[src/rtl/cpu_test_monitor.sv]
// End-of-test monitor: detects CPU halt (pc parked at END_PC) or a cycle timeout,
// then walks a programmable list of register/memory checks over a debug read port.
module cpu_test_monitor #(
  parameter int PC_WIDTH       = 32,
  parameter int DATA_WIDTH     = 32,
  parameter int ADDR_WIDTH     = 5,
  parameter int N_CHECKS       = 8,
  parameter int END_PC         = 20,
  parameter int HALT_CYCLES    = 4,
  parameter int TIMEOUT_CYCLES = 1000,
  localparam int IW = $clog2(N_CHECKS),
  localparam int CW = $clog2(N_CHECKS + 1)
) (
  input  logic                  clock,
  input  logic                  reset,
  input  logic                  start,
  input  logic [PC_WIDTH-1:0]   pc,
  input  logic                  cfg_we,
  input  logic [IW-1:0]         cfg_index,
  input  logic                  cfg_is_mem,
  input  logic [ADDR_WIDTH-1:0] cfg_addr,
  input  logic [DATA_WIDTH-1:0] cfg_expected,
  input  logic                  cfg_valid,
  output logic                  dbg_req,
  output logic                  dbg_is_mem,
  output logic [ADDR_WIDTH-1:0] dbg_addr,
  input  logic [DATA_WIDTH-1:0] dbg_rdata,
  output logic                  busy,
  output logic                  done,
  output logic                  pass,
  output logic                  timeout,
  output logic [CW-1:0]         mismatch_count,
  output logic [IW-1:0]         first_fail_index
);

  localparam int CCW = $clog2(TIMEOUT_CYCLES + 1);
  localparam int SCW = $clog2(HALT_CYCLES + 1);

  typedef enum logic [2:0] {IDLE, RUN, CHK_REQ, CHK_WAIT, DONE} state_t;

  state_t                state;
  logic [CCW-1:0]        cycle_cnt;
  logic [SCW-1:0]        stable_cnt;
  logic [IW-1:0]         idx;
  logic [IW-1:0]         nidx;
  logic                  pc_end;
  logic                  halt_now;
  logic                  last_idx;
  logic                  miss;
  logic                  cfg_open;

  logic [N_CHECKS-1:0]   ent_valid;
  logic [N_CHECKS-1:0]   ent_is_mem;
  logic [ADDR_WIDTH-1:0] ent_addr [N_CHECKS];
  logic [DATA_WIDTH-1:0] ent_exp  [N_CHECKS];

  // nidx is the entry the next CHK_REQ will present; the debug request is
  // registered one cycle early from it so dbg_req is high exactly in CHK_REQ.
  always_comb begin
    nidx     = (state == RUN) ? '0 : idx + IW'(1);
    pc_end   = (pc == PC_WIDTH'(END_PC));
    halt_now = pc_end && (stable_cnt == SCW'(HALT_CYCLES - 1));
    last_idx = (idx == IW'(N_CHECKS - 1));
    miss     = (dbg_rdata != ent_exp[idx]);
    cfg_open = (state == IDLE) || (state == DONE);
  end

  always_ff @(posedge clock) begin
    if (reset && cfg_we && cfg_open) begin
      ent_is_mem[cfg_index] <= cfg_is_mem;
      ent_addr[cfg_index]   <= cfg_addr;
      ent_exp[cfg_index]    <= cfg_expected;
    end
  end

  always_ff @(posedge clock) begin
    if (!reset) begin
      state            <= IDLE;
      ent_valid        <= '0;
      cycle_cnt        <= '0;
      stable_cnt       <= '0;
      idx              <= '0;
      dbg_req          <= 1'b0;
      dbg_is_mem       <= 1'b0;
      dbg_addr         <= '0;
      busy             <= 1'b0;
      done             <= 1'b0;
      pass             <= 1'b0;
      timeout          <= 1'b0;
      mismatch_count   <= '0;
      first_fail_index <= '0;
    end else begin
      case (state)
        IDLE, DONE: begin
          if (cfg_we) ent_valid[cfg_index] <= cfg_valid;
          if (start) begin
            state            <= RUN;
            busy             <= 1'b1;
            done             <= 1'b0;
            cycle_cnt        <= '0;
            stable_cnt       <= '0;
            mismatch_count   <= '0;
            first_fail_index <= '0;
            timeout          <= 1'b0;
            pass             <= 1'b0;
          end
        end
        RUN: begin
          cycle_cnt  <= cycle_cnt + CCW'(1);
          stable_cnt <= pc_end ? stable_cnt + SCW'(1) : '0;
          if (halt_now) begin
            state      <= CHK_REQ;
            idx        <= nidx;
            dbg_req    <= ent_valid[nidx];
            dbg_is_mem <= ent_is_mem[nidx];
            dbg_addr   <= ent_addr[nidx];
          end else if (cycle_cnt == CCW'(TIMEOUT_CYCLES - 1)) begin
            state   <= DONE;
            busy    <= 1'b0;
            done    <= 1'b1;
            timeout <= 1'b1;
            pass    <= 1'b0;
          end
        end
        CHK_REQ: begin
          if (ent_valid[idx]) begin
            state   <= CHK_WAIT;
            dbg_req <= 1'b0;
          end else if (last_idx) begin
            state <= DONE;
            busy  <= 1'b0;
            done  <= 1'b1;
            pass  <= (mismatch_count == '0);
          end else begin
            idx        <= nidx;
            dbg_req    <= ent_valid[nidx];
            dbg_is_mem <= ent_is_mem[nidx];
            dbg_addr   <= ent_addr[nidx];
          end
        end
        CHK_WAIT: begin
          if (miss) begin
            mismatch_count <= mismatch_count + CW'(1);
            if (mismatch_count == '0) first_fail_index <= idx;
          end
          if (last_idx) begin
            state <= DONE;
            busy  <= 1'b0;
            done  <= 1'b1;
            pass  <= !miss && (mismatch_count == '0);
          end else begin
            state      <= CHK_REQ;
            idx        <= nidx;
            dbg_req    <= ent_valid[nidx];
            dbg_is_mem <= ent_is_mem[nidx];
            dbg_addr   <= ent_addr[nidx];
          end
        end
        default: state <= IDLE;
      endcase
    end
  end

endmodule

[config.mk]
export PLATFORM = asap7
export DESIGN_NAME = cpu_test_monitor
export DESIGN_NICKNAME = d
export VERILOG_FILES = /design/src/rtl/cpu_test_monitor.sv
export SDC_FILE = /design/constraint.sdc
export NUM_CORES = 1
export LEC_CHECK = 0
export BUFFER_PORTS_ARGS = -buffer_cell BUFx2_ASAP7_75t_R
export CORE_UTILIZATION = 45
export CORNER = TC
export CTS_CLUSTER_SIZE = 25
export DETAILED_ROUTE_END_ITERATION = 10
export GPL_ROUTABILITY_DRIVEN = 1
export GPL_TIMING_DRIVEN = 0
export PLACE_DENSITY = 0.69
export SLEW_MARGIN = 30
export SYNTH_ARGS = -nofsm -noshare
export SYNTH_HDL_FRONTEND = slang
export SYNTH_SLANG_ARGS = --single-unit
[constraint.sdc]
# times in ps, capacitances in fF
create_clock -name clock -period 460 [get_ports clock]
set_input_delay 0 -clock clock [delete_from_list [all_inputs] [get_ports clock]]
set_output_delay 0 -clock clock [all_outputs]
set_load 1 [all_outputs]
==> metrics.csv, run 1 <==
stage,metric,value,unit
clock_tree,cts_root_buf,BUFx8,
pwr,switchingPower,0.000846,W
global_route,grt_max_degree,25,
detailed_routing,wl_per_cell,2.81,um
timing,fin_hold_ws,4.18,ps
worst_setup_path,cp-endpoint,first_fail_index[2],
yosys,synth_cells,1911,
hold_path,hold_class,primary input to flip-flop,
worst_setup_path,start_kind,flip-flop,
floorplanning,core-area,533,um^2
placed_design,dp_slack,-37.4,ps
pwr,clkPwrFrac,0.232,
job,cap_violations,0,
floorplanning,rows,85,
timing,final_hold_viol_count,0,
clock_tree,cts_buffers,20,
pwr,p_per_area,10500,nW/um^2
timing,slew_headroom,0.721,
global_route,grt_usage,0.127,
worst_setup_path,endpoint_kind,flip-flop,
detailed_routing,routed_wl,6.93,mm
pwr,p_int,0.00215,W
layout,fill_cells,2674,
worst_setup_path,regToRegEndpoint,first_fail_index[2],
detailed_routing,via_count,19600,
yosys,ys_types,35,
timing,setup_ws,-5.46,ps
layout,antenna_cells,0,
timing,fmax,2150,MHz
timing,setup-violations-final,4,
global_route,grt_pass1_vias,17300,
placed_design,port-buffer-count,126,
detailed_routing,drtIter0Drc,470,
floorplanning,dieArea,640,um^2
pwr,p_leak,251,nW
worst_setup_path,crit_arrival,551,ps
yosys,synth_top_area_frac,0.420,
yosys,synth_nets,2021,
worst_setup_path,cp.required,545,ps
worst_setup_path,r2r_slack,-5,ps
timing,post-route-period-util,1.01,
detailed_routing,m2Wirelength,2.56,mm
timing,min_period,465,ps
pwr,p_seq_frac,0.490,
placed_design,dpl.hpwl,4.75,mm
floorplanning,ioPinCount,128,
yosys,yosys_warnings,1,
pwr,swShare,0.282,
detailed_routing,wl_m3,3.32,mm
clock_tree,cts_sinks,352,
timing,rsz0062_at_grt,yes,
worst_setup_path,worst-r2r-cell-count,12,
yosys,ys_top_cells_by_area,"DFFHQNx1 42%, AO21x1 12%, NOR2x1 12%",
global_route,grt_pass1_wl,10.1,mm
timing,worstMarginPinSlew,89.4,ps
yosys,synth-async-reset-ratio,0,
layout,drive_gt1_frac,0.332,
global_route,gr-total-overflow,0,
placed_design,routabilityCongestion,0.619,
detailed_routing,route.detailed.drc,0,
floorplanning,dieWidth,25.3,um
yosys,syn-cell-area,244,um^2
clock_tree,clkTransAtPathRegs,17,ps
clock_tree,insertion_delay,94,ps
layout,fin_nets,2397,
worst_setup_path,critical_path_class,flip-flop to flip-flop,
clock_tree,cts.path.max_buffers,3,
detailed_routing,ant_nets,0,
pwr,peakVddDrop,0.00377,V
yosys,avgSynthCellArea,0.128,um^2
floorplanning,die_h,25.3,um
clock_tree,htree_num_levels,1,
outcome,violations,negative setup slack,
floorplanning,start_util,0.458,
detailed_routing,dr.pass1.iters,4,
yosys,synth_ff_type,DFFHQNx1,
outcome,status,finished with violations,
yosys,ys_seq_elements,352,
pwr,comb_power_share,0.278,
timing,skew,10.8,ps
yosys,synth_seq_area_share,0.420,
timing,final_max_slew_viol_count,0,
yosys,synth_top_area_cell,DFFHQNx1,
detailed_routing,vias_per_cell,7.92,
detailed_routing,m4_length,864,um
clock_tree,cts_tree,built,
worst_setup_path,cp_max_fo,10,
layout,syn2layout_area_growth,17.4,%
[cell usage after synthesis, types with 9 or more instances]
cell type,n
OR5x1,12
XOR2x2,13
BUFx2,109
OR4x1,30
AO33x2,15
OA211x2,95
AO21x1,342
AOI21x1,35
NAND2x1,154
BUFx3,9
AND3x1,50
OR2x2,20
INVx1,118
XNOR2x2,9
NOR2x1,325
DFFHQNx1,352
AND2x2,46
AO221x1,13
OA21x2,35
OR3x1,55
OAI21x1,30
[layout make-up]
class / count / area (um^2) / share of cell area
multi-input combinational: 1312 / 127 / 0.442
sequential: 352 / 103 / 0.358
timing repair buffer: 354 / 26.3 / 0.0916
buffer: 126 / 12.1 / 0.0422
clock buffer: 33 / 8.11 / 0.0283
inverter: 121 / 5.39 / 0.0188
tap: 170 / 4.96 / 0.0173
clock inverter: 3 / 0.525 / 0.00183
[power groups by stage]
| stage | sequential, W | combinational [W] | clock [W] |
|---|---|---|---|
| 2_1_floorplan | 0.00148 | 0.000658 | 0 |
| 3_3_place_gp | 0.00150 | 0.000747 | 0 |
| 3_5_place_dp | 0.00150 | 0.000754 | 0 |
| 4_1_cts | 0.00147 | 0.000822 | 0.000695 |
| 5_1_grt | 0.00148 | 0.000869 | 0.000720 |
| 6_report | 0.00147 | 0.000834 | 0.000697 |
[how the worst min path moves through the flow]
stage / startpoint / end / depth (start not counted)
final: cfg_index[0] / ent_valid[5] / 5
after global routing: cfg_index[0] / ent_valid[5] / 5
after CTS: cfg_index[0] / ent_valid[5] / 5
after detailed placement: cfg_expected[15] / ent_exp[6][15] / 2
after global placement: cfg_expected[15] / ent_exp[6][15] / 2
after floorplan: cfg_expected[31] / ent_exp[0][31] / 1
[sequential cells by signal, summed over array words and instances (netlist names), named ones only]
register	count
dbg_addr	5
pass	1
cycle_cnt	10
dbg_req	1
state	3
ent_addr	40
mismatch_count	4
ent_exp	256
stable_cnt	3
timeout	1
first_fail_index	3
busy	1
ent_is_mem	8
dbg_is_mem	1
done	1
idx	3
ent_valid	8
[per-stage QoR]
stage	setup TNS (ps)	cell area (um^2)	util	total power, W	cells
3_5_place_dp	-253	258	0.485	0.00225	2207
4_1_cts	-4.41	286	0.536	0.00299	2468
2_1_floorplan	0	244	-	0.00214	1911
5_1_grt	-88.5	287	0.538	0.00307	2471
3_3_place_gp	-247	258	0.485	0.00224	2207
6_report	-17.0	287	0.538	0.00300	2471
[cells by family after synthesis]
family	share of synthesized area
DFF	0.420
buffers and inverters	0.0637
and+or+nand+nor	0.258
AOI/OAI and AO/OA	0.244
xor gates and xnor gates	0.0144
[critical path: stages, from the launching register on]
cell,delay (ps)
DFFHQNx1,54
BUFx12,32
INVx6,16
BUFx4f,31
NAND2x1,13
AO33x2,43
AOI211x1,27
XNOR2x2,41
OR4x1,38
OR3x1,41
OR4x1,52
AND3x1,26
AO32x1,31
[cell usage in the layout (no fill, tap or decap), types with 4 or more instances in the layout]
cell type	count
OR4x1	30
XNOR2x2	9
NAND2x1	153
OR3x1	55
AO211x2	4
AO32x1	7
AND3x1	49
OAI21x1	30
OA21x2	35
AO21x1	342
OA211x2	95
BUFx2	432
AOI211x1	4
OR5x1	12
AO221x1	12
AO33x2	15
BUFx16f	18
BUFx4f	8
AND2x4	5
OR2x2	20
BUFx6f	19
XOR2x2	13
AND2x2	41
BUFx3	20
NOR2x1	324
DFFHQNx1	352
AOI21x1	35
AND4x1	4
NOR3x1	5
INVx1	118
BUFx12f	7
[per-layer routing]
| metal | track usage | part of all wire |
|---|---|---|
| M4 | 0.0356 | 0.12 |
| M3 | 0.261 | 0.48 |
| M2 | 0.297 | 0.37 |
| M6 | 0 | 0.00072 |
| M7 | 0 | 0.00087 |
| M5 | 0.0219 | 0.026 |
[repair_timing]
action | in CTS | in global routing
hold buffers | 210 | 0
setup endpoints to repair | 8 | 8
setup buffers | 15 | 2
pin swaps | 15 | 8
hold endpoints to repair | 323 | 0
gates cloned | 0 | 1
gates resized for setup | 62 | 13
(Power assumes the default switching activity.)
==> run 2: changes to the inputs <==
--- a/config.mk
+++ b/config.mk
@@ -13,6 +13,7 @@
 export GPL_ROUTABILITY_DRIVEN = 1
 export GPL_TIMING_DRIVEN = 0
 export PLACE_DENSITY = 0.69
+export RECOVER_POWER = 100
 export SLEW_MARGIN = 30
 export SYNTH_ARGS = -nofsm -noshare
 export SYNTH_HDL_FRONTEND = slang
==> constraint.sdc (replaced) <==
# times in ps, capacitances in fF
create_clock -name clock -period 460 [get_ports clock]
set_input_delay 23 -clock clock [delete_from_list [all_inputs] [get_ports clock]]
set_output_delay 23 -clock clock [all_outputs]
set_load 1 [all_outputs]
==> metrics.csv, run 2 (synthesis gave the netlist of run 1 again) <==
stage,metric,value,unit,change
timing,min_period,467,ps,+1.63 ps
layout,largest_reg_flops,256,,unchanged
worst_setup_path,crit_top_cell,OR4x1,,
global_route,use_m2,0.295,,-0.00184
worst_setup_path,cp_max_fo,10,,unchanged
pwr,p_leak,246,nW,-1.7%
global_route,grt_pass1_wl,9.96,mm,-1.0%
global_route,top_usage_layer,M2,,
pwr,p_seq_frac,0.491,,about the same
placed_design,dpl.hpwl,4.75,mm,unchanged
layout,final_common_cell,BUFx2,,
detailed_routing,via_count,19300,,-1.3%
clock_tree,clkTransAtPathRegs,18,ps,about the same
pwr,comb_power_share,0.276,,-0.002
pwr,switchingPower,0.000844,W,-0.25%
outcome,status,finished with violations,,
timing,finalSetupTns,-25.7,ps,-8.76 ps
job,cap_violations,0,,unchanged
global_route,grt_usage,0.126,,-0.00111
floorplanning,ioPinCount,128,,unchanged
floorplanning,start_util,0.458,,unchanged
global_route,grt_pass1_vias,17100,,-1.6%
timing,worstMarginPinSlew,88.9,ps,-0.475 ps
global_route,use_m4,0.0356,,unchanged
timing,slew_headroom,0.722,,+0.00148
pwr,clkPwrFrac,0.233,,about the same
global_route,gr-total-overflow,0,,unchanged
timing,setup-violations-final,6,,+2
timing,rsz0062_at_grt,yes,,
pwr,p_per_area,10600,nW/um^2,+1.2%
hold_path,hold_path_end,ent_valid[3],,
timing,post-route-period-util,1.02,,+0.00355
worst_setup_path,cp.required,545,ps,about the same
layout,layout_common_cells,"378 x BUFx2, 352 x DFFHQNx1, 342 x AO21x1",,
hold_path,holdPathStages,4,,-1
pwr,swShare,0.282,,about the same
clock_tree,cts_root_buf,BUFx8,,
worst_setup_path,critical_path_class,flip-flop to flip-flop,,
timing,setup_ws,-7.09,ps,-1.63 ps
hold_path,hold_start,cfg_index[1],,
detailed_routing,vias_per_cell,7.99,,+0.93%
timing,fin_hold_ws,6.62,ps,+2.43 ps
global_route,grt_max_degree,25,,unchanged
worst_setup_path,regToRegEndpoint,first_fail_index[2],,
worst_setup_path,r2r_slack,-7,ps,-2 ps
hold_path,hold_class,primary input to flip-flop,,
placed_design,routabilityCongestion,0.619,,unchanged
layout,drive_gt1_frac,0.316,,-0.0161
placed_design,dp_slack,-37.4,ps,unchanged
detailed_routing,wl_per_cell,2.85,um,+1.5%
placed_design,port-buffer-count,126,,unchanged
layout,reg.largest.list,"ent_exp x256, ent_addr x40, cycle_cnt x10",,
layout,antenna_cells,0,,unchanged
layout,fin_nets,2343,,-2.3%
worst_setup_path,slowest_stage,DFFHQNx1,,
worst_setup_path,cp_top_family,simple AND/OR/NAND/NOR gates,,
layout,syn2layout_area_growth,15.7,%,
floorplanning,die_h,25.3,um,unchanged
clock_tree,insertion_delay,94,ps,about the same
global_route,grt_util_m3,0.258,,-0.00338
layout,top_register,ent_exp,,
worst_setup_path,start_kind,flip-flop,,
clock_tree,cts_buffers,20,,unchanged
floorplanning,rows,85,,unchanged
timing,skew,10.2,ps,-0.653 ps
pwr,peakVddDrop,0.00379,V,+0.64%
timing,fmax,2140,MHz,-0.35%
floorplanning,dieArea,640,um^2,unchanged
detailed_routing,route.detailed.drc,0,,unchanged
worst_setup_path,cp_cell_sequence,BUFx12 -> INVx6 -> BUFx4f -> NAND2x1 -> AO33x2 -> AOI211x1 -> XNOR2x2 -> OR4x1 -> OR3x1 -> OR4x1 -> AND3x1 -> AO32x1,,
outcome,violations,negative setup slack,,
timing,final_max_slew_viol_count,0,,unchanged
detailed_routing,drtIter0Drc,458,,-2.6%
floorplanning,core-area,533,um^2,unchanged
clock_tree,cts_tree,built,,
floorplanning,dieWidth,25.3,um,unchanged
worst_setup_path,cpPeakStageDelay,54,ps,about the same
worst_setup_path,crit_arrival,552,ps,+2 ps
detailed_routing,ant_nets,0,,unchanged
clock_tree,cts.path.max_buffers,3,,unchanged
timing,final_hold_viol_count,0,,unchanged
worst_setup_path,crit_buf_inv,3,,unchanged
clock_tree,cts_sinks,352,,unchanged
detailed_routing,routed_wl,6.89,mm,-0.68%
pwr,p_int,0.00215,W,-0.29%
clock_tree,htree_num_levels,1,,unchanged
detailed_routing,dr.pass1.iters,7,,+3
layout,fill_cells,2672,,-0.075%
worst_setup_path,worst-r2r-cell-count,12,,unchanged
worst_setup_path,endpoint_kind,flip-flop,,
worst_setup_path,cp.depth,12,,unchanged
[run 2: cell count changes in the layout (fill, tap and decap cells not counted), sizes merged]
cell	delta
BUF	-54
[run 2: what timing repair did]
| item | 4_1_cts | 5_1_grt |
|---|---|---|
| hold endpoints to repair | 314 | 0 |
| pin swaps | 15 | 8 |
| hold buffers | 156 | 0 |
| setup buffers | 15 | 2 |
| cloned | 0 | 1 |
| gates resized for setup | 62 | 12 |
| setup endpoints to repair | 8 | 8 |
[run 2: layout make-up]
cell class                      instances  area, um^2  share of cell area
Buffer                                126        12.0              0.0424
Timing Repair Buffer                  300        22.3              0.0790
Inverter                              121        5.39              0.0191
Tap cell                              170        4.96              0.0175
Clock inverter                          3       0.525             0.00186
Clock buffer                           33        8.11              0.0287
Sequential cell                       352         103               0.363
Multi-Input combinational cell       1312         127               0.448
[run 2: per-layer routing]
layer,part of all wire,wire (um)
M2,0.37,2570
M3,0.48,3280
M4,0.12,851
M5,0.027,186
M6,0.00029,2
M7,0.00015,1
[run 2: worst register-to-register path: stages, from the launching register on]
cell and delay, ps:
DFFHQNx1 54, BUFx12 32, INVx6 21, BUFx4f 32, NAND2x1 20, AO33x2 43
AOI211x1 27, XNOR2x2 42, OR4x1 39, OR3x1 41, OR4x1 53, AND3x1 27
AO32x1 31
[run 2: worst max-delay path by stage]
| stage | slack (ps) | from | end |
|---|---|---|---|
| detailed placement | -37 | flip-flop | mismatch_count[0] |
| finish | -7 | flip-flop | first_fail_index[2] |
| global route | -15 | flip-flop | first_fail_index[2] |
| global placement | -36 | flip-flop | mismatch_count[0] |
| floorplan | 22 | flip-flop | first_fail_index[0] |
| CTS | -2 | flip-flop | first_fail_index[2] |
[run 2: through the flow]
| stage | power [W] | instance area [um^2] | util | std cells |
|---|---|---|---|---|
| after floorplan | 0.00214 | 244 | - | 1911 |
| after global placement | 0.00224 | 258 | 0.485 | 2207 |
| after detailed placement | 0.00225 | 258 | 0.485 | 2207 |
| after CTS | 0.00298 | 282 | 0.529 | 2414 |
| after global routing | 0.00306 | 283 | 0.530 | 2417 |
| final | 0.00299 | 283 | 0.530 | 2417 |
[run 2: power by group through the flow]
| stage | clock (W) | sequential (W) | combinational [W] |
|---|---|---|---|
| 2_1_floorplan | 0 | 0.00148 | 0.000658 |
| 3_3_place_gp | 0 | 0.00150 | 0.000747 |
| 3_5_place_dp | 0 | 0.00150 | 0.000754 |
| 4_1_cts | 0.000695 | 0.00147 | 0.000815 |
| 5_1_grt | 0.000721 | 0.00148 | 0.000861 |
| 6_report | 0.000697 | 0.00147 | 0.000826 |
==> run 3: changes to the inputs <==
--- a/config.mk
+++ b/config.mk
@@ -6,14 +6,14 @@
 export NUM_CORES = 1
 export LEC_CHECK = 0
 export BUFFER_PORTS_ARGS = -buffer_cell BUFx2_ASAP7_75t_R
-export CORE_UTILIZATION = 45
+export CAP_MARGIN = 15
+export CORE_UTILIZATION = 55
 export CORNER = TC
 export CTS_CLUSTER_SIZE = 25
 export DETAILED_ROUTE_END_ITERATION = 10
 export GPL_ROUTABILITY_DRIVEN = 1
 export GPL_TIMING_DRIVEN = 0
-export PLACE_DENSITY = 0.69
-export RECOVER_POWER = 100
+export PLACE_DENSITY = 0.8
 export SLEW_MARGIN = 30
 export SYNTH_ARGS = -nofsm -noshare
 export SYNTH_HDL_FRONTEND = slang
==> metrics.csv, run 3 (synthesis gave the netlist of run 1 again) <==
stage,metric,value,unit,change
pwr,fin_total_pwr,0.00307,W,+2.5%
pwr,p_per_area,10600,nW/um^2,+0.29%
clock_tree,cts_buffers,43,,+110%
timing,slew_headroom,0.719,,-0.00312
timing,min_period,473,ps,+6.10 ps
detailed_routing,route.detailed.drc,0,,unchanged
detailed_routing,dr.pass1.iters,4,,-3
timing,worstMarginPinSlew,89.9,ps,+0.999 ps
timing,rsz0062_at_grt,yes,,
layout,syn2layout_area_growth,18.3,%,
floorplanning,start_util,0.559,,+0.101
worst_setup_path,slowest_stage,DFFHQNx2,,
detailed_routing,wl_m3,3.31,mm,+0.98%
layout,fin_nets,2414,,+3.0%
clock_tree,htree_num_levels,2,,+1
placed_design,port-buffer-count,126,,unchanged
timing,final_hold_viol_count,0,,unchanged
worst_setup_path,crit_arrival,571,ps,+18 ps
timing,setup-violations-final,8,,+2
worst_setup_path,cp_cell_sequence,BUFx3 -> BUFx4f -> BUFx3 -> OA211x2 -> OR4x1 -> XOR2x2 -> OR4x1 -> OR4x1 -> OR4x1 -> AND3x1 -> AO32x1,,
layout,top_register,ent_exp,,
timing,setup_ws,-13.2,ps,-6.10 ps
worst_setup_path,endpoint_kind,flip-flop,,
detailed_routing,routed_wl,6.78,mm,-1.6%
placed_design,dpl.hpwl,4.55,mm,-4.3%
floorplanning,core-area,437,um^2,-18%
timing,final_max_slew_viol_count,0,,unchanged
detailed_routing,drtIter0Drc,410,,-10%
floorplanning,die_h,23.1,um,-8.8%
worst_setup_path,critical_path_class,flip-flop to flip-flop,,
worst_setup_path,start_kind,flip-flop,,
detailed_routing,m4_length,1.03,mm,+21%
pwr,p_leak,256,nW,+3.7%
timing,skew,10.3,ps,+0.150 ps
detailed_routing,via_count,19700,,+2.1%
worst_setup_path,regToRegEndpoint,first_fail_index[1],,
global_route,grt_pass1_wl,9.92,mm,-0.41%
timing,finalSetupTns,-94.0,ps,-68.2 ps
clock_tree,clkTransAtPathRegs,17,ps,about the same
floorplanning,dieArea,532,um^2,-17%
outcome,violations,negative setup slack,,
worst_setup_path,cp.required,557,ps,+12 ps
clock_tree,cts.path.max_buffers,3,,unchanged
worst_setup_path,cp-endpoint,first_fail_index[1],,
layout,layout_common_cells,"427 x BUFx2, 351 x DFFHQNx1, 342 x AO21x1",,
floorplanning,rows,77,,-9.4%
clock_tree,cts_root_buf,BUFx4,,
outcome,status,finished with violations,,
floorplanning,ioPinCount,128,,unchanged
detailed_routing,wl_per_cell,2.72,um,-4.5%
global_route,grt_usage,0.150,,+0.0245
floorplanning,dieWidth,23.1,um,-8.8%
placed_design,dp.cells,2191,,-0.72%
clock_tree,insertion_delay,107,ps,+13 ps
pwr,peakVddDrop,0.00441,V,+16%
clock_tree,cts_tree,built,,
job,cap_violations,0,,unchanged
layout,drive_gt1_frac,0.341,,+0.0254
layout,largest_reg_flops,256,,unchanged
hold_path,hold_class,primary input to flip-flop,,
detailed_routing,m2Wirelength,2.22,mm,-13%
global_route,grt_max_degree,13,,-48%
worst_setup_path,r2r_slack,-13,ps,-6 ps
placed_design,routabilityCongestion,0.629,,+1.6%
worst_setup_path,cp_max_fo,10,,unchanged
global_route,gr-total-overflow,0,,unchanged
detailed_routing,ant_nets,0,,unchanged
worst_setup_path,crit_top_cell,OR4x1,,
layout,reg.largest.list,"ent_exp x256, ent_addr x40, cycle_cnt x10",,
layout,final_common_cell,BUFx2,,
worst_setup_path,worst-r2r-cell-count,11,,-1
worst_setup_path,cpPeakStageDelay,76,ps,+22 ps
clock_tree,cts_sinks,352,,unchanged
timing,fin_hold_ws,5.80,ps,-0.817 ps
timing,fmax,2110,MHz,-1.3%
layout,antenna_cells,0,,unchanged
detailed_routing,vias_per_cell,7.93,,-0.81%
timing,post-route-period-util,1.03,,+0.0133
layout,layoutNonFillerInstCount,2489,,+3.0%
global_route,grt_pass1_vias,17600,,+2.9%
run 3: cell types whose count changed in the layout (fill, tap and decap cells not counted), sizes merged:
cell,previous run,this run
CKINVDC,1,0
BUF,459,545
INV,123,126
run 3: power by group:
group          switching (W)  internal [W]
clock network       0.000339      0.000413
logic               0.000342      0.000499
registers           0.000180       0.00129
total               0.000861       0.00221
run 3: stage by stage:
step	instance area [um^2]	utilization	worst slack, ps
floorplan	244	-	21.7
global placement	258	0.591	-34.3
detailed placement	258	0.591	-35.0
CTS	288	0.659	-3.97
global route	289	0.662	-19.2
finish	289	0.662	-13.2
run 3: repair_timing:
action / in CTS / in global routing
hold endpoints to repair: 319 / 73
setup buffers: 18 / 3
pin swaps: 30 / 9
endpoints found under the setup margin: 8 / 8
cloned: 4 / 0
gates resized for setup: 96 / 2
hold buffers: 183 / 14
run 3: cell type report:
class | instances | area (um^2)
Clock inverter | 5 | 0.452
Clock buffer | 71 | 10.3
Inverter | 121 | 5.44
Sequential cell | 352 | 103
Timing Repair Buffer | 348 | 26.4
Tap cell | 154 | 4.49
Multi-Input combinational cell | 1312 | 126
Buffer | 126 | 12.8
Fill cell | 2164 | 148
run 3: worst min path at each step:
stage | from | to | cells past startpoint
2_1_floorplan | cfg_expected[31] | ent_exp[0][31] | 1
3_3_place_gp | cfg_expected[15] | ent_exp[7][15] | 2
3_5_place_dp | cfg_expected[23] | ent_exp[3][23] | 2
4_1_cts | cfg_expected[8] | ent_exp[5][8] | 5
5_1_grt | cfg_expected[1] | ent_exp[2][1] | 5
6_report | cfg_expected[31] | ent_exp[3][31] | 5
run 3: layer usage:
layer,vias up,share of wire,global-route usage
M1,7297,-,-
M2,10500,0.33,0.336
M3,1679,0.49,0.314
M4,199,0.15,0.0489
M5,4,0.030,0.0313
M6,0,0.00044,0
M7,-,0,0
run 3: worst max-delay path, delay by kind of cell (launching register included):
family                    cells  cell delay, ps
AOI/OAI and AO/OA             2              68
xor gates and xnor gates      1              33
buffers and inverters         3              86
DFF                           1              76
and+or+nand+nor               5             197
